This design was run with modified .lib files in place of the original ASAP7 PDK's. Gate delays, capacitances and power were changed (see the excerpt below), so these are not the results of the original ASAP7. The PDK's .lef, .gds and wire RC files are unchanged.

==> src/rtl/adder_error_monitor.sv <==
// adder_error_monitor
//   Error-statistics collector for an approximate W-bit adder. Each accepted
//   sample (op_a, op_b, approx_sum) is compared with the exact sum; the block
//   accumulates error count, sum of absolute errors, maximum absolute error
//   and, optionally, the summed Hamming distance over a programmed number of
//   samples, then raises done.
//
//   Optional feature macro: ERRMON_HAMMING_EN (adds popcount logic and ham_sum).
//
// Ports
//   clk, rst          clock, synchronous active-high reset
//   start, target     campaign start pulse and sample count (sampled on start)
//   in_valid/in_ready sample handshake
//   op_a, op_b        operands
//   approx_sum        W+1-bit result from the adder under test
//   busy, done        campaign in progress / results final
//   sample_cnt        samples accepted
//   err_cnt           samples with nonzero error
//   abs_err_sum       saturating sum of |exact - approx|
//   max_abs_err       largest |exact - approx|
//   ham_sum           saturating sum of popcount(exact ^ approx) (optional)

module adder_error_monitor #(
    parameter int unsigned W     = 16,
    parameter int unsigned CNT_W = 32,
    parameter int unsigned ACC_W = 48
) (
    input  logic             clk,
    input  logic             rst,
    input  logic             start,
    input  logic [CNT_W-1:0] target,
    input  logic             in_valid,
    output logic             in_ready,
    input  logic [W-1:0]     op_a,
    input  logic [W-1:0]     op_b,
    input  logic [W:0]       approx_sum,
    output logic             busy,
    output logic             done,
    output logic [CNT_W-1:0] sample_cnt,
    output logic [CNT_W-1:0] err_cnt,
    output logic [ACC_W-1:0] abs_err_sum,
    output logic [W:0]       max_abs_err
`ifdef ERRMON_HAMMING_EN
    ,
    output logic [ACC_W-1:0] ham_sum
`endif
);

    localparam logic [1:0] ST_IDLE  = 2'd0;
    localparam logic [1:0] ST_RUN   = 2'd1;
    localparam logic [1:0] ST_DRAIN = 2'd2;
    localparam logic [1:0] ST_DONE  = 2'd3;

`ifdef ERRMON_HAMMING_EN
    localparam int unsigned POP_W = $clog2(W + 2);
`endif

    logic [1:0]       state_q, state_d;
    logic [CNT_W-1:0] target_q, target_d;
    logic [CNT_W-1:0] sample_cnt_q, sample_cnt_d;
    logic [CNT_W-1:0] err_cnt_q, err_cnt_d;
    logic [ACC_W-1:0] abs_err_sum_q, abs_err_sum_d;
    logic [W:0]       max_abs_err_q, max_abs_err_d;
    logic             in_ready_q, in_ready_d;
    logic             busy_q, busy_d;
    logic             done_q, done_d;

    // Stage 1 registers
    logic             s1_valid_q, s1_valid_d;
    logic [W:0]       s1_abs_q, s1_abs_d;
    logic             s1_err_q, s1_err_d;

`ifdef ERRMON_HAMMING_EN
    logic [POP_W-1:0] s1_pop_q, s1_pop_d;
    logic [ACC_W-1:0] ham_sum_q, ham_sum_d;
    logic [W:0]       xor_c;
    logic [POP_W-1:0] pop_c;
    logic [ACC_W:0]   ham_ext_c;
`endif

    logic             handshake_c;
    logic [W:0]       exact_c;
    logic signed [W+1:0] diff_c;
    logic [W:0]       abs_c;
    logic [ACC_W:0]   abs_ext_c;

    // Per-sample arithmetic on the incoming operands
    always_comb begin
        exact_c = (W+1)'(op_a) + (W+1)'(op_b);
        diff_c  = $signed({1'b0, exact_c}) - $signed({1'b0, approx_sum});
        // |diff| never exceeds 2^(W+1)-1, so the truncation is lossless
        abs_c   = diff_c[W+1] ? (W+1)'(-diff_c) : (W+1)'(diff_c);
    end

`ifdef ERRMON_HAMMING_EN
    // Popcount of exact XOR approx
    always_comb begin
        xor_c = exact_c ^ approx_sum;
        pop_c = '0;
        for (int i = 0; i <= int'(W); i++) begin
            pop_c = pop_c + POP_W'(xor_c[i]);
        end
    end
`endif

    assign handshake_c = in_valid && in_ready_q;

    // Next-state, pipeline and accumulator logic
    always_comb begin
        state_d       = state_q;
        target_d      = target_q;
        sample_cnt_d  = sample_cnt_q;
        err_cnt_d     = err_cnt_q;
        abs_err_sum_d = abs_err_sum_q;
        max_abs_err_d = max_abs_err_q;
        s1_valid_d    = 1'b0;
        s1_abs_d      = s1_abs_q;
        s1_err_d      = s1_err_q;
        abs_ext_c     = {1'b0, abs_err_sum_q} + (ACC_W+1)'(s1_abs_q);
`ifdef ERRMON_HAMMING_EN
        s1_pop_d      = s1_pop_q;
        ham_sum_d     = ham_sum_q;
        ham_ext_c     = {1'b0, ham_sum_q} + (ACC_W+1)'(s1_pop_q);
`endif

        if (start) begin
            // Restart: clear statistics, flush the pipeline, reload target
            target_d      = target;
            sample_cnt_d  = '0;
            err_cnt_d     = '0;
            abs_err_sum_d = '0;
            max_abs_err_d = '0;
            s1_valid_d    = 1'b0;
`ifdef ERRMON_HAMMING_EN
            ham_sum_d     = '0;
`endif
            state_d       = (target != '0) ? ST_RUN : ST_DONE;
        end else begin
            // Stage 1 capture at handshake
            if (handshake_c) begin
                s1_valid_d = 1'b1;
                s1_abs_d   = abs_c;
                s1_err_d   = (abs_c != '0);
`ifdef ERRMON_HAMMING_EN
                s1_pop_d   = pop_c;
`endif
                if (sample_cnt_q != '1) begin
                    sample_cnt_d = sample_cnt_q + CNT_W'(1);
                end
            end

            // Stage 2 accumulate, all saturating
            if (s1_valid_q) begin
                if (s1_err_q && (err_cnt_q != '1)) begin
                    err_cnt_d = err_cnt_q + CNT_W'(1);
                end
                abs_err_sum_d = abs_ext_c[ACC_W] ? '1 : abs_ext_c[ACC_W-1:0];
                if (s1_abs_q > max_abs_err_q) begin
                    max_abs_err_d = s1_abs_q;
                end
`ifdef ERRMON_HAMMING_EN
                ham_sum_d = ham_ext_c[ACC_W] ? '1 : ham_ext_c[ACC_W-1:0];
`endif
            end

            unique case (state_q)
                ST_RUN: begin
                    if (handshake_c && (sample_cnt_d == target_q)) begin
                        state_d = ST_DRAIN;
                    end
                end
                ST_DRAIN: begin
                    // Stage 2 works in the same cycle stage 1 holds a sample,
                    // so an empty stage 1 means both stages have drained
                    if (!s1_valid_q) begin
                        state_d = ST_DONE;
                    end
                end
                default: begin
                    state_d = state_q;
                end
            endcase
        end

        in_ready_d = (state_d == ST_RUN) && (sample_cnt_d < target_d);
        busy_d     = (state_d == ST_RUN) || (state_d == ST_DRAIN);
        done_d     = (state_d == ST_DONE);
    end

    // State and data registers
    always_ff @(posedge clk) begin
        if (rst) begin
            state_q       <= ST_IDLE;
            target_q      <= '0;
            sample_cnt_q  <= '0;
            err_cnt_q     <= '0;
            abs_err_sum_q <= '0;
            max_abs_err_q <= '0;
            in_ready_q    <= 1'b0;
            busy_q        <= 1'b0;
            done_q        <= 1'b0;
            s1_valid_q    <= 1'b0;
            s1_abs_q      <= '0;
            s1_err_q      <= 1'b0;
`ifdef ERRMON_HAMMING_EN
            s1_pop_q      <= '0;
            ham_sum_q     <= '0;
`endif
        end else begin
            state_q       <= state_d;
            target_q      <= target_d;
            sample_cnt_q  <= sample_cnt_d;
            err_cnt_q     <= err_cnt_d;
            abs_err_sum_q <= abs_err_sum_d;
            max_abs_err_q <= max_abs_err_d;
            in_ready_q    <= in_ready_d;
            busy_q        <= busy_d;
            done_q        <= done_d;
            s1_valid_q    <= s1_valid_d;
            s1_abs_q      <= s1_abs_d;
            s1_err_q      <= s1_err_d;
`ifdef ERRMON_HAMMING_EN
            s1_pop_q      <= s1_pop_d;
            ham_sum_q     <= ham_sum_d;
`endif
        end
    end

    assign in_ready    = in_ready_q;
    assign busy        = busy_q;
    assign done        = done_q;
    assign sample_cnt  = sample_cnt_q;
    assign err_cnt     = err_cnt_q;
    assign abs_err_sum = abs_err_sum_q;
    assign max_abs_err = max_abs_err_q;
`ifdef ERRMON_HAMMING_EN
    assign ham_sum     = ham_sum_q;
`endif

endmodule

==> config.mk <==
export PLATFORM = asap7
export DESIGN_NAME = adder_error_monitor
export DESIGN_NICKNAME = d
export VERILOG_FILES = /design/src/rtl/adder_error_monitor.sv
export SDC_FILE = /design/constraint.sdc
export NUM_CORES = 1
export LEC_CHECK = 0
export ABC_AREA = 1
export ABC_CLOCK_PERIOD_IN_PS = 1070
export BC_NLDM_LIB_FILES = /design/modified/asap7sc7p5t_AO_RVT_FF_nldm_211120.lib /design/modified/asap7sc7p5t_INVBUF_RVT_FF_nldm_220122.lib /design/modified/asap7sc7p5t_OA_RVT_FF_nldm_211120.lib /design/modified/asap7sc7p5t_SIMPLE_RVT_FF_nldm_211120.lib /design/modified/asap7sc7p5t_SEQ_RVT_FF_nldm_220123.lib
export BUFFER_PORTS_ARGS = -buffer_cell BUFx2_ASAP7_75t_R
export CORE_MARGIN = 3
export CORE_UTILIZATION = 39
export CORNER = BC
export CTS_CLUSTER_DIAMETER = 30
export DETAILED_ROUTE_END_ITERATION = 8
export GPL_TIMING_DRIVEN = 0
export PLACE_DENSITY_LB_ADDON = 0.15
export SYNTH_ARGS = -nofsm -noshare
export SYNTH_HDL_FRONTEND = slang
export SYNTH_SLANG_ARGS = --single-unit
==> constraint.sdc <==
# times in ps, capacitances in fF
create_clock -name clk -period 1070 [get_ports clk]
set_input_delay 53.5 -clock clk [delete_from_list [all_inputs] [get_ports clk]]
set_output_delay 53.5 -clock clk [all_outputs]
set_load 1 [all_outputs]
==> asap7_excerpts/config.mk <==
# From asap7/config.mk (excerpt)
# A value set with ?= is a default, which the design's own settings replace.
export DONT_USE_CELLS          = *x1p*_ASAP7* *xp*_ASAP7*
export DONT_USE_CELLS          += SDF* ICG*
export IO_PLACER_H             ?= M4
export IO_PLACER_V             ?= M5
export MIN_ROUTING_LAYER       ?= M2
export MIN_CLK_ROUTING_LAYER   ?= M4
export MAX_ROUTING_LAYER       ?= M7
==> asap7_excerpts/tech.lef <==
# From asap7/lef/asap7_tech_1x_201209.lef (excerpt)
LAYER M1
  TYPE ROUTING ;
  DIRECTION VERTICAL ;
  PITCH 0.036 ;
  WIDTH 0.018 ;
END M1
LAYER M2
  TYPE ROUTING ;
  DIRECTION HORIZONTAL ;
  WIDTH 0.018 ;
  PITCH 0.045 0.036 ;
END M2
LAYER M3
  TYPE ROUTING ;
  DIRECTION VERTICAL ;
  PITCH 0.036 ;
  WIDTH 0.018 ;
END M3
LAYER M4
  TYPE ROUTING ;
  DIRECTION HORIZONTAL ;
  PITCH 0.048 ;
  WIDTH 0.024 ;
END M4
LAYER M5
  TYPE ROUTING ;
  DIRECTION VERTICAL ;
  PITCH 0.048 ;
  WIDTH 0.024 ;
END M5
LAYER M6
  TYPE ROUTING ;
  DIRECTION HORIZONTAL ;
  PITCH 0.064 ;
  WIDTH 0.032 ;
END M6
LAYER M7
  TYPE ROUTING ;
  DIRECTION VERTICAL ;
  PITCH 0.064 ;
  WIDTH 0.032 ;
  TYPE ROUTING ;
  DIRECTION VERTICAL ;
END M7
# From asap7/lef/asap7sc7p5t_28_R_1x_220121a.lef (excerpt)
SITE asap7sc7p5t
  CLASS CORE ;
  SIZE 0.054 BY 0.270 ;
END asap7sc7p5t
==> asap7_excerpts/setRC.tcl <==
# From asap7/setRC.tcl (excerpt)
# kohm/um and fF/um, for estimates until the routed wires are extracted.
set_layer_rc -layer M2 -resistance 4.62311E-02 -capacitance 1.84542E-01
set_layer_rc -layer M3 -resistance 3.63251E-02 -capacitance 1.53955E-01
set_layer_rc -layer M4 -resistance 2.03083E-02 -capacitance 1.89434E-01
set_layer_rc -layer M5 -resistance 1.93005E-02 -capacitance 1.71593E-01
set_layer_rc -layer M6 -resistance 1.18619E-02 -capacitance 1.76146E-01
set_layer_rc -layer M7 -resistance 1.25311E-02 -capacitance 1.47030E-01
set_wire_rc -signal -resistance 3.23151E-02 -capacitance 1.73323E-01
set_wire_rc -clock -resistance 5.13971E-02 -capacitance 1.44549E-01
==> asap7_excerpts/modified/cells.lib <==
/* modified .lib: these are not the original PDK's values */
/* An excerpt, not the whole library; the values are the modified ones that the flow read. It holds,
   for a selection of cell families, the type with the most instances after synthesis (run 1). Some
   cells of the worst setup path after synthesis (run 1) are included. Delay tables are given for
   some arcs of that path, cut to the rows and columns near its slews and loads. Where several
   tables fit an arc's edges, the slowest sets its delay; tables that set no delay on this path are
   left out. The other tables are samples, cut to their first index points. All files have the units
   and conditions of the first. Everything else is left out. */
/* /design/modified/asap7sc7p5t_AO_RVT_FF_nldm_211120.lib (modified) */
library (asap7sc7p5t_AO_RVT_FF_nldm_211120) {
  delay_model : table_lookup;
  capacitive_load_unit (1,ff);
  leakage_power_unit : "1pW";
  time_unit : "1ps";
  voltage_unit : "1V";
  nom_voltage : 0.77;
  lu_table_template (delay_template_7x7_x1) {
    variable_1 : input_net_transition;
    variable_2 : total_output_net_capacitance;
  }
  power_lut_template (power_template_7x7_x1) {
    variable_1 : input_transition_time;
    variable_2 : total_output_net_capacitance;
  }
  cell (AO21x1_ASAP7_75t_R) {
    area : 0.08748;
    leakage_power () {
      value : 63.1516;
    }
    pin (Y) {
      direction : output;
      function : "(A1 * A2) + (B)";
      timing () {
        related_pin : "A1";
        timing_sense : positive_unate;
        timing_type : combinational;
        cell_rise (delay_template_7x7_x1) {
          index_1 ("5, 10, 20, 40, 80");
          index_2 ("0.72, 1.44, 2.88, 5.76");
          values ( \
            "11.198, 13.2638, 16.9639, 23.97", \
            "11.9953, 14.0645, 17.7597, 24.7451", \
            "13.3155, 15.4225, 19.157, 26.1784", \
            "15.144, 17.2775, 21.0577, 28.1519", \
            "17.6712, 19.8658, 23.7038, 30.8163" \
          );
        }
      }
      internal_power () {
        related_pin : "B";
        when : "(!A1 * !A2)";
        rise_power (power_template_7x7_x1) {
          index_1 ("5, 10, 20");
          index_2 ("0.72, 1.44, 2.88");
          values ( \
            "0.215494, 0.225632, 0.234424", \
            "0.205147, 0.213489, 0.222589", \
            "0.199088, 0.20665, 0.21626" \
          );
        }
      }
    }
    pin (A1) {
      direction : input;
      capacitance : 0.663409;
      rise_capacitance : 0.663409;
      fall_capacitance : 0.654409;
    }
    pin (A2) {
      direction : input;
      capacitance : 0.678565;
      rise_capacitance : 0.678565;
      fall_capacitance : 0.678381;
    }
    pin (B) {
      direction : input;
      capacitance : 0.678875;
      rise_capacitance : 0.670695;
      fall_capacitance : 0.678875;
    }
  }
  cell (AOI21x1_ASAP7_75t_R) {
    area : 0.11664;
    pin (Y) {
      direction : output;
      function : "(!A1 * !B) + (!A2 * !B)";
      timing () {
        related_pin : "A2";
        timing_sense : negative_unate;
        timing_type : combinational;
        cell_fall (delay_template_7x7_x1) {
          index_1 ("10, 20");
          index_2 ("0.36, 0.72, 1.44, 2.88, 5.76, 11.52");
          values ( \
            "5.54228, 6.30551, 7.74642, 10.422, 15.6778, 26.1244", \
            "6.62361, 7.51387, 9.14268, 12.1102, 17.5332, 27.9915" \
          );
        }
      }
    }
    pin (A1) {
      direction : input;
      capacitance : 1.32658;
      rise_capacitance : 1.30891;
      fall_capacitance : 1.32658;
    }
    pin (A2) {
      direction : input;
      capacitance : 1.16605;
      rise_capacitance : 1.16506;
      fall_capacitance : 1.16605;
    }
    pin (B) {
      direction : input;
      capacitance : 1.32853;
      rise_capacitance : 1.32853;
      fall_capacitance : 1.32587;
    }
  }
}
/* /design/modified/asap7sc7p5t_INVBUF_RVT_FF_nldm_220122.lib (modified) */
library (asap7sc7p5t_INVBUF_RVT_FF_nldm_211120) {
  lu_table_template (delay_template_7x7_x1) {
    variable_1 : input_net_transition;
    variable_2 : total_output_net_capacitance;
  }
  cell (BUFx2_ASAP7_75t_R) {
    area : 0.0729;
    leakage_power () {
      value : 66.9735;
    }
    pin (Y) {
      direction : output;
      function : "A";
    }
    pin (A) {
      direction : input;
      capacitance : 0.513567;
      rise_capacitance : 0.513567;
      fall_capacitance : 0.513268;
    }
  }
  cell (BUFx3_ASAP7_75t_R) {
    area : 0.08748;
    pin (Y) {
      direction : output;
      function : "A";
      timing () {
        related_pin : "A";
        timing_sense : positive_unate;
        timing_type : combinational;
        cell_rise (delay_template_7x7_x1) {
          index_1 ("10, 20");
          index_2 ("5.76, 11.52");
          values ( \
            "28.6163, 37.2138", \
            "33.0389, 41.5668" \
          );
        }
      }
    }
    pin (A) {
      direction : input;
      capacitance : 0.617227;
      rise_capacitance : 0.617096;
      fall_capacitance : 0.617227;
    }
  }
  cell (INVx1_ASAP7_75t_R) {
    area : 0.04374;
    leakage_power () {
      value : 31.9639;
    }
    pin (Y) {
      direction : output;
      function : "!A";
      timing () {
        related_pin : "A";
        timing_sense : negative_unate;
        timing_type : combinational;
        cell_rise (delay_template_7x7_x1) {
          index_1 ("5, 10, 20");
          index_2 ("0.72, 1.44, 2.88");
          values ( \
            "5.97175, 8.24243, 12.6888", \
            "7.67116, 10.176, 14.6023", \
            "10.0762, 13.4033, 18.6462" \
          );
        }
      }
    }
    pin (A) {
      direction : input;
      capacitance : 0.704227;
      rise_capacitance : 0.704188;
      fall_capacitance : 0.704227;
    }
  }
}
/* /design/modified/asap7sc7p5t_OA_RVT_FF_nldm_211120.lib (modified) */
library (asap7sc7p5t_OA_RVT_FF_nldm_211120) {
  lu_table_template (delay_template_7x7_x1) {
    variable_1 : input_net_transition;
    variable_2 : total_output_net_capacitance;
  }
  cell (OAI21x1_ASAP7_75t_R) {
    area : 0.11664;
    leakage_power () {
      value : 68.6809;
    }
    pin (Y) {
      direction : output;
      function : "(!A1 * !A2) + (!B)";
      timing () {
        related_pin : "A1";
        timing_sense : negative_unate;
        timing_type : combinational;
        cell_rise (delay_template_7x7_x1) {
          index_1 ("5, 10");
          index_2 ("0.72, 1.44, 2.88");
          values ( \
            "11.9698, 14.9779, 20.7978", \
            "14.3333, 17.2942, 23.1319" \
          );
        }
      }
    }
    pin (A1) {
      direction : input;
      capacitance : 0.867447;
      rise_capacitance : 0.867447;
      fall_capacitance : 0.857444;
    }
    pin (A2) {
      direction : input;
      capacitance : 0.755244;
      rise_capacitance : 0.754327;
      fall_capacitance : 0.755244;
    }
    pin (B) {
      direction : input;
      capacitance : 0.965223;
      rise_capacitance : 0.964789;
      fall_capacitance : 0.965223;
    }
  }
}
/* /design/modified/asap7sc7p5t_SIMPLE_RVT_FF_nldm_211120.lib (modified) */
library (asap7sc7p5t_SIMPLE_RVT_FF_nldm_250407) {
  lu_table_template (delay_template_7x7) {
    variable_1 : input_net_transition;
    variable_2 : total_output_net_capacitance;
  }
  power_lut_template (power_template_7x7) {
    variable_1 : input_transition_time;
    variable_2 : total_output_net_capacitance;
  }
  cell (AND2x2_ASAP7_75t_R) {
    area : 0.08748;
    cell_leakage_power : 98.7007;
    leakage_power () {
      value : 98.7007;
    }
    pin (Y) {
      direction : output;
      function : "(A * B)";
      timing () {
        related_pin : "A";
        timing_sense : positive_unate;
        timing_type : combinational;
        cell_rise (delay_template_7x7) {
          index_1 ("5, 10");
          index_2 ("1.44, 2.88, 5.76");
          values ( \
            "13.7802, 16.1398, 20.2101", \
            "14.7, 17.0573, 21.1223" \
          );
        }
      }
    }
    pin (A) {
      direction : input;
      capacitance : 0.469387;
      rise_capacitance : 0.469387;
      fall_capacitance : 0.460016;
    }
    pin (B) {
      direction : input;
      capacitance : 0.478919;
      rise_capacitance : 0.478195;
      fall_capacitance : 0.478919;
    }
  }
  cell (FAx1_ASAP7_75t_R) {
    area : 0.20412;
    cell_leakage_power : 132.341;
    leakage_power () {
      value : 132.341;
    }
    pin (CON) {
      direction : output;
      function : "(!A * !B) + (!A * !CI) + (!B * !CI)";
    }
    pin (SN) {
      direction : output;
      function : "(A * B * !CI) + (A * !B * CI) + (!A * B * CI) + (!A * !B * !CI)";
      timing () {
        related_pin : "B";
        timing_sense : positive_unate;
        timing_type : combinational;
        when : "(A * !CI)";
        cell_rise (delay_template_7x7) {
          index_1 ("5, 10, 20");
          index_2 ("2.88, 5.76, 11.52");
          values ( \
            "46.9242, 78.8099, 142.179", \
            "48.2689, 80.2105, 143.613", \
            "51.0192, 83.0289, 146.429" \
          );
        }
      }
    }
    pin (A) {
      direction : input;
      capacitance : 1.92068;
      rise_capacitance : 1.92068;
      fall_capacitance : 1.91892;
    }
    pin (B) {
      direction : input;
      capacitance : 2.10746;
      rise_capacitance : 2.10439;
      fall_capacitance : 2.10746;
    }
    pin (CI) {
      direction : input;
      capacitance : 1.55221;
      rise_capacitance : 1.5501;
      fall_capacitance : 1.55221;
    }
  }
  cell (NAND2x1_ASAP7_75t_R) {
    area : 0.08748;
    cell_leakage_power : 78.8646;
    leakage_power () {
      value : 78.8646;
    }
    pin (Y) {
      direction : output;
      function : "(!A) + (!B)";
      timing () {
        related_pin : "A";
        timing_sense : negative_unate;
        timing_type : combinational;
        cell_rise (delay_template_7x7) {
          index_1 ("5, 10, 20");
          index_2 ("0.72, 1.44");
          values ( \
            "9.46103, 11.9038", \
            "11.4607, 13.918", \
            "14.999, 17.9229" \
          );
        }
      }
    }
    pin (A) {
      direction : input;
      capacitance : 0.863184;
      rise_capacitance : 0.863184;
      fall_capacitance : 0.836248;
    }
    pin (B) {
      direction : input;
      capacitance : 0.86444;
      rise_capacitance : 0.863152;
      fall_capacitance : 0.86444;
    }
  }
  cell (NOR2x1_ASAP7_75t_R) {
    area : 0.08748;
    cell_leakage_power : 55.9649;
    leakage_power () {
      value : 55.9649;
    }
    pin (Y) {
      direction : output;
      function : "(!A * !B)";
      timing () {
        related_pin : "A";
        timing_sense : negative_unate;
        timing_type : combinational;
        cell_fall (delay_template_7x7) {
          index_1 ("20, 40, 80");
          index_2 ("0.72, 1.44");
          values ( \
            "14.3221, 17.3602", \
            "18.4359, 22.434", \
            "24.0223, 29.1587" \
          );
        }
      }
      internal_power () {
        related_pin : "B";
        rise_power (power_template_7x7) {
          index_1 ("5, 10");
          index_2 ("0.72, 1.44");
          values ( \
            "1.10145, 1.1269", \
            "1.07315, 1.09426" \
          );
        }
      }
    }
    pin (A) {
      direction : input;
      capacitance : 0.773502;
      rise_capacitance : 0.747452;
      fall_capacitance : 0.773502;
    }
    pin (B) {
      direction : input;
      capacitance : 0.783975;
      rise_capacitance : 0.783975;
      fall_capacitance : 0.782583;
    }
  }
  cell (OR2x2_ASAP7_75t_R) {
    area : 0.08748;
    cell_leakage_power : 93.9831;
    leakage_power () {
      value : 93.9831;
    }
    pin (Y) {
      direction : output;
      function : "(A) + (B)";
      timing () {
        related_pin : "A";
        timing_sense : positive_unate;
        timing_type : combinational;
        cell_rise (delay_template_7x7) {
          index_1 ("5, 10, 20");
          index_2 ("1.44, 2.88");
          values ( \
            "19.1402, 22.2963", \
            "21.2315, 24.3794", \
            "25.1731, 28.3209" \
          );
        }
      }
    }
    pin (A) {
      direction : input;
      capacitance : 0.488001;
      rise_capacitance : 0.477284;
      fall_capacitance : 0.488001;
    }
    pin (B) {
      direction : input;
      capacitance : 0.486236;
      rise_capacitance : 0.486236;
      fall_capacitance : 0.48575;
    }
  }
  cell (XOR2x2_ASAP7_75t_R) {
    area : 0.16038;
    cell_leakage_power : 115.136;
    leakage_power () {
      value : 115.136;
    }
    pin (Y) {
      direction : output;
      function : "(A * !B) + (!A * B)";
      timing () {
        related_pin : "A";
        timing_sense : non_unate;
        timing_type : combinational;
        cell_rise (delay_template_7x7) {
          index_1 ("10, 20, 40");
          index_2 ("1.44, 2.88, 5.76");
          values ( \
            "42.9343, 47.4596, 55.1492", \
            "47.3941, 51.9232, 59.6176", \
            "53.9884, 58.4817, 66.1564" \
          );
        }
      }
    }
    pin (A) {
      direction : input;
      capacitance : 0.955993;
      rise_capacitance : 0.88197;
      fall_capacitance : 0.955993;
    }
    pin (B) {
      direction : input;
      capacitance : 1.03847;
      rise_capacitance : 1.03847;
      fall_capacitance : 1.03219;
    }
  }
}
/* /design/modified/asap7sc7p5t_SEQ_RVT_FF_nldm_220123.lib (modified) */
library (asap7sc7p5t_SEQ_RVT_FF_nldm_220123) {
  lu_table_template (delay_template_7x7) {
    variable_1 : input_net_transition;
    variable_2 : total_output_net_capacitance;
  }
  power_lut_template (passive_power_template_7x1) {
    variable_1 : input_transition_time;
  }
  cell (DFFHQNx1_ASAP7_75t_R) {
    area : 0.2916;
    leakage_power () {
      value : 167.275;
    }
    pin (QN) {
      direction : output;
      function : "IQN";
      timing () {
        related_pin : "CLK";
        timing_sense : non_unate;
        timing_type : rising_edge;
        cell_rise (delay_template_7x7) {
          index_1 ("5, 10");
          index_2 ("0.72, 1.44, 2.88");
          values ( \
            "36.1177, 39.6822, 45.5102", \
            "37.8007, 41.3227, 47.1573" \
          );
        }
      }
    }
    pin (CLK) {
      direction : input;
      capacitance : 0.54811;
      rise_capacitance : 0.543321;
      fall_capacitance : 0.54811;
      internal_power () {
        when : "(!D * !QN)";
        fall_power (passive_power_template_7x1) {
          index_1 ("5, 10");
          values ( \
            "1.35039, 1.33949" \
          );
        }
      }
    }
    pin (D) {
      direction : input;
      capacitance : 0.652417;
      rise_capacitance : 0.652417;
      fall_capacitance : 0.650219;
    }
    ff (IQN,IQNN) {
      clocked_on : "CLK";
      next_state : "!D";
    }
  }
}
(results with the modified .lib)
Cells and area after synthesis (run 1), for the excerpt's cell types
{"lib_cell": "INVx1", "n": 299, "total_area_um2": 13.078}
{"lib_cell": "NOR2x1", "n": 218, "total_area_um2": 19.071}
{"lib_cell": "DFFHQNx1", "n": 185, "total_area_um2": 53.946}
{"lib_cell": "AO21x1", "n": 174, "total_area_um2": 15.222}
{"lib_cell": "AOI21x1", "n": 155, "total_area_um2": 18.079}
{"lib_cell": "NAND2x1", "n": 154, "total_area_um2": 13.472}
{"lib_cell": "AND2x2", "n": 126, "total_area_um2": 11.022}
{"lib_cell": "BUFx2", "n": 68, "total_area_um2": 4.957}
{"lib_cell": "XOR2x2", "n": 57, "total_area_um2": 9.142}
{"lib_cell": "OAI21x1", "n": 30, "total_area_um2": 3.499}
{"lib_cell": "OR2x2", "n": 18, "total_area_um2": 1.575}
{"lib_cell": "FAx1", "n": 17, "total_area_um2": 3.470}
{"lib_cell": "BUFx3", "n": 7, "total_area_um2": 0.612}
{"lib_cell": "other types (30)", "n": 365, "total_area_um2": 47.210}
{"lib_cell": "total", "n": 1873, "total_area_um2": 214.355}

Slew, load and delay along the worst setup path after synthesis (run 1)
OpenSTA, ideal clock, no wires.
{"block": "synth_launch", "path_type": "input port to flip-flop", "input_arrival_ps": 53.5}
{"lib_cell": "INVx1", "pins": "A -> Y", "edge_in_out": "fall -> rise", "input_transition_ps": 0.0, "fanout": 1, "output_load_fF": 2.10, "arc_delay_ps": 8.4, "out_arrival_ps": 61.9}
{"lib_cell": "FAx1", "pins": "B -> SN", "edge_in_out": "rise -> rise", "input_transition_ps": 15.6, "fanout": 3, "output_load_fF": 3.27, "arc_delay_ps": 54.1, "out_arrival_ps": 116.0}
{"lib_cell": "XOR2x2", "pins": "B -> Y", "edge_in_out": "rise -> rise", "input_transition_ps": 62.7, "fanout": 2, "output_load_fF": 1.67, "arc_delay_ps": 63.4, "out_arrival_ps": 179.4}
{"lib_cell": "AOI21x1", "pins": "A2 -> Y", "edge_in_out": "rise -> fall", "input_transition_ps": 18.2, "fanout": 1, "output_load_fF": 0.78, "arc_delay_ps": 7.4, "out_arrival_ps": 186.8}
{"lib_cell": "NOR2x1", "pins": "B -> Y", "edge_in_out": "fall -> rise", "input_transition_ps": 11.0, "fanout": 4, "output_load_fF": 2.86, "arc_delay_ps": 18.0, "out_arrival_ps": 204.8}
{"lib_cell": "AO21x1", "pins": "A1 -> Y", "edge_in_out": "rise -> rise", "input_transition_ps": 29.8, "fanout": 4, "output_load_fF": 3.47, "arc_delay_ps": 21.5, "out_arrival_ps": 226.3}
{"lib_cell": "AO21x1", "pins": "A1 -> Y", "edge_in_out": "rise -> rise", "input_transition_ps": 21.6, "fanout": 1, "output_load_fF": 0.66, "arc_delay_ps": 13.3, "out_arrival_ps": 239.6}
{"lib_cell": "AO21x1", "pins": "A1 -> Y", "edge_in_out": "rise -> rise", "input_transition_ps": 7.1, "fanout": 3, "output_load_fF": 2.70, "arc_delay_ps": 16.8, "out_arrival_ps": 256.5}
{"lib_cell": "AOI21x1", "pins": "A2 -> Y", "edge_in_out": "rise -> fall", "input_transition_ps": 17.2, "fanout": 2, "output_load_fF": 1.66, "arc_delay_ps": 9.2, "out_arrival_ps": 265.7}
{"lib_cell": "INVx1", "pins": "A -> Y", "edge_in_out": "fall -> rise", "input_transition_ps": 12.3, "fanout": 1, "output_load_fF": 1.17, "arc_delay_ps": 9.9, "out_arrival_ps": 275.5}
{"lib_cell": "AOI21x1", "pins": "A2 -> Y", "edge_in_out": "rise -> fall", "input_transition_ps": 12.1, "fanout": 7, "output_load_fF": 6.60, "arc_delay_ps": 17.6, "out_arrival_ps": 293.1}
{"lib_cell": "INVx2", "pins": "A -> Y", "edge_in_out": "fall -> rise", "input_transition_ps": 30.7, "fanout": 3, "output_load_fF": 1.96, "arc_delay_ps": 12.7, "out_arrival_ps": 305.9}
{"lib_cell": "BUFx3", "pins": "A -> Y", "edge_in_out": "rise -> rise", "input_transition_ps": 15.2, "fanout": 10, "output_load_fF": 8.18, "arc_delay_ps": 34.5, "out_arrival_ps": 340.4}
{"lib_cell": "NOR2x1", "pins": "A -> Y", "edge_in_out": "rise -> fall", "input_transition_ps": 31.6, "fanout": 1, "output_load_fF": 0.96, "arc_delay_ps": 17.9, "out_arrival_ps": 358.3}
{"lib_cell": "XOR2x2", "pins": "A -> Y", "edge_in_out": "fall -> rise", "input_transition_ps": 19.3, "fanout": 1, "output_load_fF": 1.17, "arc_delay_ps": 46.2, "out_arrival_ps": 404.5}
{"lib_cell": "AOI21x1", "pins": "A2 -> Y", "edge_in_out": "rise -> fall", "input_transition_ps": 14.3, "fanout": 1, "output_load_fF": 0.65, "arc_delay_ps": 6.7, "out_arrival_ps": 411.1}
{"block": "synth_path_end", "arrival_time_ps": 411.1, "required_ps": 1056.9, "setup_slack_ps": 645.8}

(results with the modified .lib)
==> results of run 1 <==
## per-layer routing
layer  track usage  part of all wire  vias to the layer above
M1               -                 -                     6611
M6               0           0.00016                        0
M5          0.0263             0.046                        2
M7               0                 0                        -
M4          0.0357             0.089                      168
M3           0.174              0.49                      804
M2           0.174              0.38                     9256
## kinds of logic after synthesis
logic type / after synthesis / synth area share
AOI/OAI and AO/OA: 475 / 0.257
DFF: 185 / 0.252
adders and majority gates: 25 / 0.0211
xor gates and xnor gates: 76 / 0.0569
buffers and inverters: 384 / 0.0939
and+or+nand+nor: 728 / 0.320
## repair_timing
action	in CTS	in global routing
hold buffers	35	1
endpoints found under the setup margin	0	0
endpoints found under the hold margin	29	1
## worst reg2reg max path, stage delays in order (launching register included)
cell      delay [ps]
DFFHQNx1          55
NOR2x1            30
NAND2x1           27
NOR2x1            31
AND4x2            23
BUFx12f           24
NAND2x2           28
BUFx12f           38
AOI21x1           21
NOR2x1            19
OAI21x1           18
NOR2x1            14
NAND2x1           12
NOR2x2            17
NAND2x1           10
AO21x2            23
INVx2              9
OAI21x1           14
AOI21x1           10
## flip-flops by register name, indices dropped and copies added (netlist names)
signal	flops
abs_err_sum	48
busy	1
done	1
err_cnt	32
in_ready	1
max_abs_err	17
s1_abs_q	17
s1_err_q	1
s1_valid_q	1
sample_cnt	32
state_q	2
target_q	32
## power by group
group / switching (uW) / internal (uW) / total, uW / leakage (uW)
logic: 94.6 / 140 / 235 / 0.109
clock network: 118 / 214 / 332 / 0.00561
registers: 4.97 / 491 / 496 / 0.0337
total: 218 / 844 / 1060 / 0.148
## per-stage QoR
step	utilization	cell area, um^2	cells
after floorplan	-	214	1873
after global placement	0.438	235	2257
after detailed placement	0.438	235	2257
after CTS	0.457	245	2323
after global routing	0.457	245	2324
final	0.457	245	2324
## synth_stat cells, drive strengths merged, types with 35 or more instances
cell type,n,area share
AND2,127,0.052
AND3,108,0.044
AND4,35,0.017
AO21,175,0.071
AOI21,155,0.084
BUF,83,0.032
DFFHQN,185,0.25
INV,301,0.062
NAND2,157,0.065
NAND3,36,0.028
NOR2,228,0.096
XOR2,58,0.043
## final cells by class
type | count | area, um^2 | area share
multi-input cells | 1304 | 140 | 0.572
flip-flops and latches | 185 | 53.9 | 0.220
repair buffers | 250 | 18.2 | 0.0744
inverters | 301 | 13.2 | 0.0538
plain buffers | 83 | 6.94 | 0.0283
clock buffers | 23 | 6.66 | 0.0272
well taps | 170 | 4.96 | 0.0202
clock inverters | 8 | 0.860 | 0.00351
## placed cells by master (no fill, tap or decap), types with 21 or more instances in the layout
cell type / Yosys / routed
BUFx2: 68 / 318
INVx1: 299 / 299
NOR2x1: 218 / 218
DFFHQNx1: 185 / 185
AO21x1: 174 / 174
AOI21x1: 155 / 155
NAND2x1: 154 / 154
AND2x2: 126 / 126
AND3x1: 108 / 108
XOR2x2: 57 / 57
AND4x1: 34 / 34
NAND3x1: 34 / 34
OAI21x1: 30 / 30
AOI211x1: 26 / 26
AOI221x1: 21 / 21
## final timing paths
check,from,endpoint
max reg2reg,sample_cnt[3],busy
min reg2reg,err_cnt[6],err_cnt[6]
max,sample_cnt[3],busy
min,in_valid,sample_cnt[15]
==> results.py, run 1 <==
metrics = {
    "timing": {
        "whs_ps": 6.10,
        "slew_violations": 0,
        "setup_tns_ps": 0,
        "rsz0062_at_grt": "no",
        "worst_pin_slew_ps": 110,
        "max_freq_mhz": 2270,
        "layout_setup_ws_ps": 629,
        "finalHoldViolCount": 0,
        "setup_viol": 0,
        "maxSlewHeadroom": 0.657,
        "fin_crit_ps": 441,
        "fin_crit_sh": 0.412,
        "clock_skew_ps": 9.07,
    },
    "global_routing": {
        "grt_pass1_wl_um": 9000,
        "grt_max_degree": 17,
        "grt_remaining_overflow": 0,
        "grt_use_total": 0.0848,
        "grt_pass1_vias": 15500,
    },
    "drt": {
        "wl_m4_um": 549,
        "routed_wl_um": 6160,
        "firstDrtPassIters": 4,
        "dr_wl_m3_um": 3000,
        "drc": 0,
        "via_per_inst": 7.25,
        "routed-via-count": 16800,
        "initialDrtViolationCount": 282,
        "drtAntennaViolNets": 0,
        "m2Wirelength_um": 2330,
        "routedWlPerCell_um": 2.65,
    },
    "clock_network": {
        "clock-sinks": 185,
        "path_clk_slew_ps": 18,
        "clk_path_buf_depth": 2,
        "clockRootBuffer": "BUFx8",
        "cts_tree": "done",
        "cts_buffers": 17,
        "htreeDepth": 4,
        "clk_latency_ps": 103,
        "postCtsSetupRepairBufs": 0,
        "cts_resized": 0,
    },
    "place": {
        "portBuffers": 214,
        "post-place-ws_ps": 577,
        "gp_congestion": 0.594,
        "dp_hpwl_um": 5060,
    },
    "setup_path": {
        "reg2regPathDepth": 18,
        "arrival_ps": 524,
        "crit_chain": "NOR2x1 > NAND2x1 > NOR2x1 > AND4x2 > BUFx12f > NAND2x2 > BUFx12f > AOI21x1 > NOR2x1 > OAI21x1 > NOR2x1 > NAND2x1 > NOR2x2 > NAND2x1 > AO21x2 > INVx2 > OAI21x1 > AOI21x1",
        "critPathKind": "flop to flop",
        "endpoint_kind": "flop",
        "worst_setup_path_start_kind": "flop",
        "r2r_setup_slack_ps": 629,
        "crit_slowest_cell": "DFFHQNx1",
        "critPathMaxStageDelay_ps": 55,
        "worst-path-buf-inv": 3,
        "critPathTopFamily": "simple AND/OR/NAND/NOR gates",
        "worstPathMaxFanout": 10,
        "crit_top_cell": "NOR2x1",
        "critPathRequiredTime_ps": 1154,
        "crit_cells": 18,
    },
    "yosys": {
        "synthArstFlopShare": 0,
        "yosysSeqAreaShare": 0.252,
        "synth-seq-cells": 185,
        "dominantRegCellSynth": "DFFHQNx1",
        "yosysWarnings": 1,
        "syn_inst": 1873,
        "synth_fp_nets": 1975,
        "synth_area_um2": 214,
        "synth_area_per_cell_um2": 0.114,
        "synth_cell_types": 43,
    },
    "min_path": {
        "whs_path_depth": 4,
        "hp-class": "primary input to flop",
    },
    "floorplan": {
        "initial_core_util": 0.399,
        "rows": 85,
        "die_height_um": 29.4,
        "fp.dieArea_um2": 867,
        "ios": 217,
        "die_w_um": 29.4,
        "core_region_area_um2": 537,
    },
    "power_and_ir_drop": {
        "power.total_uw": 1060,
        "vdd.ir_drop.worst_mv": 1.71,
        "powerDensity_nw_per_um2": 4330,
        "leakage_uw": 0.148,
    },
    "outcome": {
        "status": "completed",
    },
    "finish": {
        "n_antenna_cell": 0,
        "fillers": 2892,
        "drive_gt1_frac": 0.303,
        "syn_to_final_growth_pct": 14.3,
        "fin_nets": 2244,
    },
    "flow_run": {
        "maxCapViolCount": 0,
    },
}
(Power assumes the default switching activity.)
==> run 2: changes to the inputs <==
Settings changed: ABC_AREA 1 to 0, ABC_CLOCK_PERIOD_IN_PS 1070 to 400.
Clock period 1070 ps to 400 ps, I/O delays scaled along.
(results with the modified .lib)
==> results.py, run 2 <==
metrics = {
    "outcome": {
        "violations": "negative setup slack",
        "status": "complete, but fails checks",
    },
    "finish": {
        "largest_reg_flops": 48,
        "final_cell_mix": "BUFx2 (367), INVx1 (222), DFFHQNx1 (181), NAND2x1 (104), XNOR2x2 (104)",
        "fin_nets": 2135,
        "n_antenna_cell": 0,
        "syn_to_final_growth_pct": 23.1,
        "drive_gt1_frac": 0.487,
        "layout_commonest_cell": "BUFx2",
        "fillers": 2665,
    },
    "setup_path": {
        "worst_setup_path_start_kind": "flop",
        "arrival_ps": 574,
        "critPathRequiredTime_ps": 494,
        "worstPathMaxFanout": 8,
        "endpoint_kind": "flop",
        "critPathKind": "flop to flop",
    },
    "global_routing": {
        "grt_remaining_overflow": 0,
        "grt_max_degree": 17,
        "grt_pass1_vias": 14400,
        "grt_pass1_wl_um": 7960,
        "grt_use_total": 0.0787,
    },
    "timing": {
        "fin_crit_sh": 1.20,
        "fin_crit_ps": 480,
        "maxSlewHeadroom": 0.729,
        "finalHoldViolCount": 0,
        "whs_ps": 7.48,
        "layout_setup_ws_ps": -80.4,
        "max_freq_mhz": 2080,
        "clock_skew_ps": 10.4,
        "worst_pin_slew_ps": 86.6,
        "slew_violations": 0,
        "setup_viol": 70,
        "rsz0062_at_grt": "yes",
    },
    "clock_network": {
        "cts_buffers": 17,
        "clock-sinks": 185,
        "clockRootBuffer": "BUFx8",
        "path_clk_slew_ps": 19,
        "htreeDepth": 4,
        "cts_tree": "done",
        "clk_path_buf_depth": 2,
        "clk_latency_ps": 104,
    },
    "yosys": {
        "synthTopCellsByArea": "DFFHQNx1 (27%), XNOR2x2 (8.5%), INVx1 (5.0%)",
        "yosysMostFrequentCell": "INVx1",
        "yosysSeqAreaShare": 0.274,
        "synth-seq-cells": 185,
        "synth_area_um2": 197,
        "synth_top_cell_by_area": "DFFHQNx1",
        "syn_inst": 1638,
        "synthArstFlopShare": 0,
        "yosysWarnings": 1,
        "synth_fp_nets": 1740,
        "synthTopCellsByCount": "INVx1 (227), DFFHQNx1 (185), BUFx2 (116)",
        "dominantRegCellSynth": "DFFHQNx1",
        "yosysTopAreaCellShare": 0.274,
        "synth_cell_types": 47,
        "synth_area_per_cell_um2": 0.120,
    },
    "drt": {
        "drtAntennaViolNets": 0,
        "firstDrtPassIters": 5,
        "drc": 0,
        "routed-via-count": 15800,
        "initialDrtViolationCount": 420,
        "routed_wl_um": 5420,
        "routedWlPerCell_um": 2.45,
        "via_per_inst": 7.14,
    },
    "flow_run": {
        "maxCapViolCount": 0,
    },
    "min_path": {
        "hp-class": "primary input to flop",
    },
    "place": {
        "gp_congestion": 0.586,
        "dp_hpwl_um": 4250,
        "portBuffers": 216,
        "post-place-ws_ps": -141,
    },
    "power_and_ir_drop": {
        "powerDensity_nw_per_um2": 11800,
        "leakage_uw": 0.161,
        "vdd.ir_drop.worst_mv": 4.76,
        "power.total_uw": 2870,
    },
    "floorplan": {
        "core_region_area_um2": 496,
        "die_height_um": 28.5,
        "initial_core_util": 0.397,
        "ios": 217,
        "die_w_um": 28.5,
        "rows": 82,
        "fp.dieArea_um2": 810,
    },
}
run 2: changes by cell type after synthesis, sizes merged, moves of 40 or more:
| cell | change |
|---|---|
| AOI21 | -142 |
| AND2 | -53 |
| BUF | +47 |
| OA211 | +53 |
| OR4 | +51 |
| INV | -74 |
| OR3 | +98 |
| XNOR2 | +91 |
| NOR2 | -165 |
| AND3 | -49 |
| AO21 | -75 |
| OR2 | +40 |
| NAND2 | -49 |
run 2: where the power goes:
| part | total (uW) | internal (uW) | switching [uW] | leakage (uW) |
|---|---|---|---|---|
| logic | 671 | 452 | 219 | 0.122 |
| registers | 1330 | 1320 | 18.6 | 0.0339 |
| clock network | 860 | 533 | 327 | 0.00545 |
run 2: cell families (layout without fill, tap and decap cells):
logic type | count (synthesis) | count (layout) | synth area share
and+or+nand+nor | 572 | 573 | 0.270
buffers and inverters | 357 | 763 | 0.103
AOI/OAI and AO/OA | 327 | 327 | 0.193
DFF | 185 | 185 | 0.274
xor gates and xnor gates | 145 | 145 | 0.119
adders and majority gates | 52 | 52 | 0.0410
run 2: final cells by class:
cell class	instances	area, um^2	area share
sequential	185	54.0	0.223
multi-input combinational	1097	124	0.511
tap	164	4.78	0.0197
inverter	227	10.2	0.0423
buffer	93	8.12	0.0335
clock inverter	10	1.62	0.00668
timing repair buffer	412	33.7	0.139
clock buffer	21	6.07	0.0250
run 2: layer usage:
layer / vias up / track usage / wire length, um
M5: 0 / 0.0236 / 216
M6: 0 / 0 / 0
M7: - / 0 / 0
M2: 8629 / 0.171 / 2150
M1: 6265 / - / -
M4: 144 / 0.0397 / 589
M3: 736 / 0.151 / 2470
run 2: worst max-delay path, stage by stage, from the launching register on:
cell	delay, ps
DFFHQNx2	47
OR2x2	26
OR5x1	59
OR5x2	73
OR3x1	37
BUFx6f	31
NAND2x2	18
XNOR2x2	49
NOR2x1	11
AND5x1	28
AND5x1	29
AO21x2	18
XNOR2x1	28
AND2x2	15
run 2: repair_timing:
action,CTS,global route
hold buffers,73,0
hold endpoints to repair,52,0
setup endpoints to repair,96,77
setup buffers,75,45
gates resized for setup,45,15
gates cloned,7,0
pin swaps,50,48
run 2: final timing paths:
kind	from	end	slack (ps)	depth (start not counted)
worst min register to register	abs_err_sum[2]	abs_err_sum[2]	47	1
worst min-delay path	target[2]	target_q[2]	7	6
worst max register to register	sample_cnt[0]	busy	-80	13
worst max-delay path	sample_cnt[0]	busy	-80	13
run 2: metrics by stage:
| stage | cell area, um^2 | setup TNS (ps) | utilization | instances |
|---|---|---|---|---|
| 6_report | 242 | -2602 | 0.488 | 2209 |
| 5_1_grt | 242 | -3328 | 0.488 | 2209 |
| 4_1_cts | 239 | -2677 | 0.482 | 2174 |
| 3_5_place_dp | 220 | -7374 | 0.443 | 2018 |
| 3_3_place_gp | 220 | -7271 | 0.443 | 2018 |
| 2_1_floorplan | 199 | -3659 | - | 1638 |
==> run 3: changes to the inputs <==
Settings changed: RECOVER_POWER set to 50.
(results with the modified .lib)
==> results.py, run 3 (synthesis gave the netlist of run 2 again) <==
metrics = {
    "outcome": {
        "violations": "negative setup slack",
        "status": "complete, but fails checks",
    },
    "clock_network": {
        "cts_tree": "done",
        "path_clk_slew_ps": 19,
        "clockRootBuffer": "BUFx8",
        "clock-sinks": 185,
        "htreeDepth": 4,
        "clk_path_buf_depth": 2,
        "cts_buffers": 17,
        "clk_latency_ps": 104,
    },
    "drt": {
        "firstDrtPassIters": 5,
        "via_per_inst": 7.15,
        "routedWlPerCell_um": 2.46,
        "routed_wl_um": 5420,
        "drc": 0,
        "routed-via-count": 15800,
        "initialDrtViolationCount": 436,
        "drtAntennaViolNets": 0,
    },
    "timing": {
        "fin_crit_sh": 1.20,
        "setup_viol": 70,
        "setup_tns_ps": -2538,
        "finalHoldViolCount": 0,
        "max_freq_mhz": 2080,
        "worst_pin_slew_ps": 86.6,
        "rsz0062_at_grt": "yes",
        "fin_crit_ps": 480,
        "clock_skew_ps": 10.3,
        "maxSlewHeadroom": 0.729,
        "slew_violations": 0,
        "layout_setup_ws_ps": -80.0,
    },
    "min_path": {
        "hp-class": "primary input to flop",
    },
    "place": {
        "dp_hpwl_um": 4250,
        "portBuffers": 216,
        "post-place-ws_ps": -141,
        "dp.cells": 2018,
        "gp_congestion": 0.586,
    },
    "setup_path": {
        "arrival_ps": 574,
        "critPathRequiredTime_ps": 494,
        "endpoint_kind": "flop",
        "worstPathMaxFanout": 8,
        "worst_setup_path_start_kind": "flop",
        "critPathKind": "flop to flop",
    },
    "finish": {
        "final_cell_mix": "BUFx2 (382), INVx1 (222), DFFHQNx1 (181), NAND2x1 (104), XNOR2x2 (104)",
        "fin_cells": 2209,
        "layout_commonest_cell": "BUFx2",
        "fin_nets": 2135,
        "n_antenna_cell": 0,
        "fin_util": 0.488,
        "largest_reg_flops": 48,
        "drive_gt1_frac": 0.487,
        "syn_to_final_growth_pct": 23.0,
    },
    "floorplan": {
        "fp.dieArea_um2": 810,
        "initial_core_util": 0.397,
        "ios": 217,
        "core_region_area_um2": 496,
        "rows": 82,
        "die_w_um": 28.5,
        "die_height_um": 28.5,
    },
    "global_routing": {
        "grt_pass1_wl_um": 7960,
        "grt_remaining_overflow": 0,
        "grt_use_total": 0.0787,
        "grt_pass1_vias": 14400,
        "grt_max_degree": 17,
    },
    "power_and_ir_drop": {
        "vdd.ir_drop.worst_mv": 4.78,
        "power.total_uw": 2870,
        "powerDensity_nw_per_um2": 11800,
        "leakage_uw": 0.161,
    },
    "flow_run": {
        "maxCapViolCount": 0,
    },
}
-- run 3: changes by cell type in the layout (fill, tap and decap cells not counted) --
cell / delta
BUFx2: +15
BUFx3: -15
-- run 3: final timing paths --
path,endpoint,from,cells after the start,slack [ps]
worst min register to register,abs_err_sum[2],abs_err_sum[2],1,47
worst max register to register,busy,sample_cnt[0],13,-80
worst min-delay path,target_q[2],target[2],6,7
worst max-delay path,busy,sample_cnt[0],13,-80
-- run 3: metal layers --
metal	wire length, um	GRT usage
M6	0	0
M4	589	0.0397
M5	215	0.0236
M7	0	0
M3	2460	0.151
M2	2160	0.171
-- run 3: where the power goes --
| part | switching (uW) | internal, uW | total [uW] |
|---|---|---|---|
| Sequential | 18.7 | 1320 | 1330 |
| Clock | 327 | 533 | 860 |
| Combinational | 219 | 452 | 671 |
| Total | 564 | 2300 | 2870 |
-- run 3: cell type report --
| class | count | area, um^2 |
|---|---|---|
| repair buffers | 412 | 33.5 |
| inverters | 227 | 10.2 |
| clock buffers | 21 | 6.07 |
| flip-flops and latches | 185 | 54.0 |
| clock inverters | 10 | 1.62 |
| multi-input cells | 1097 | 124 |
| plain buffers | 93 | 8.12 |
| fillers | 2669 | 254 |
| well taps | 164 | 4.78 |
-- run 3: critical path, cell delays in order (launching register included) --
cell      delay, ps
DFFHQNx2         47
OR2x2            26
OR5x1            59
OR5x2            73
OR3x1            37
BUFx6f           31
NAND2x2          18
XNOR2x2          49
NOR2x1           11
AND5x1           28
AND5x1           29
AO21x2           18
XNOR2x1          28
AND2x2           15
-- run 3: metrics by stage --
stage / cell area, um^2 / hold slack [ps]
after detailed placement: 220 / 46.4
after floorplan: 199 / 24.1
final: 242 / 7.39
after global placement: 220 / 46.7
after global routing: 242 / 1.25
after CTS: 239 / 0.123
-- run 3: what timing repair did --
action	CTS	global route
gates cloned	7	0
setup buffers	75	45
hold buffers	73	0
pin swaps	50	48
gates resized for setup	45	15
endpoints found under the setup margin	96	77
hold endpoints to repair	52	0
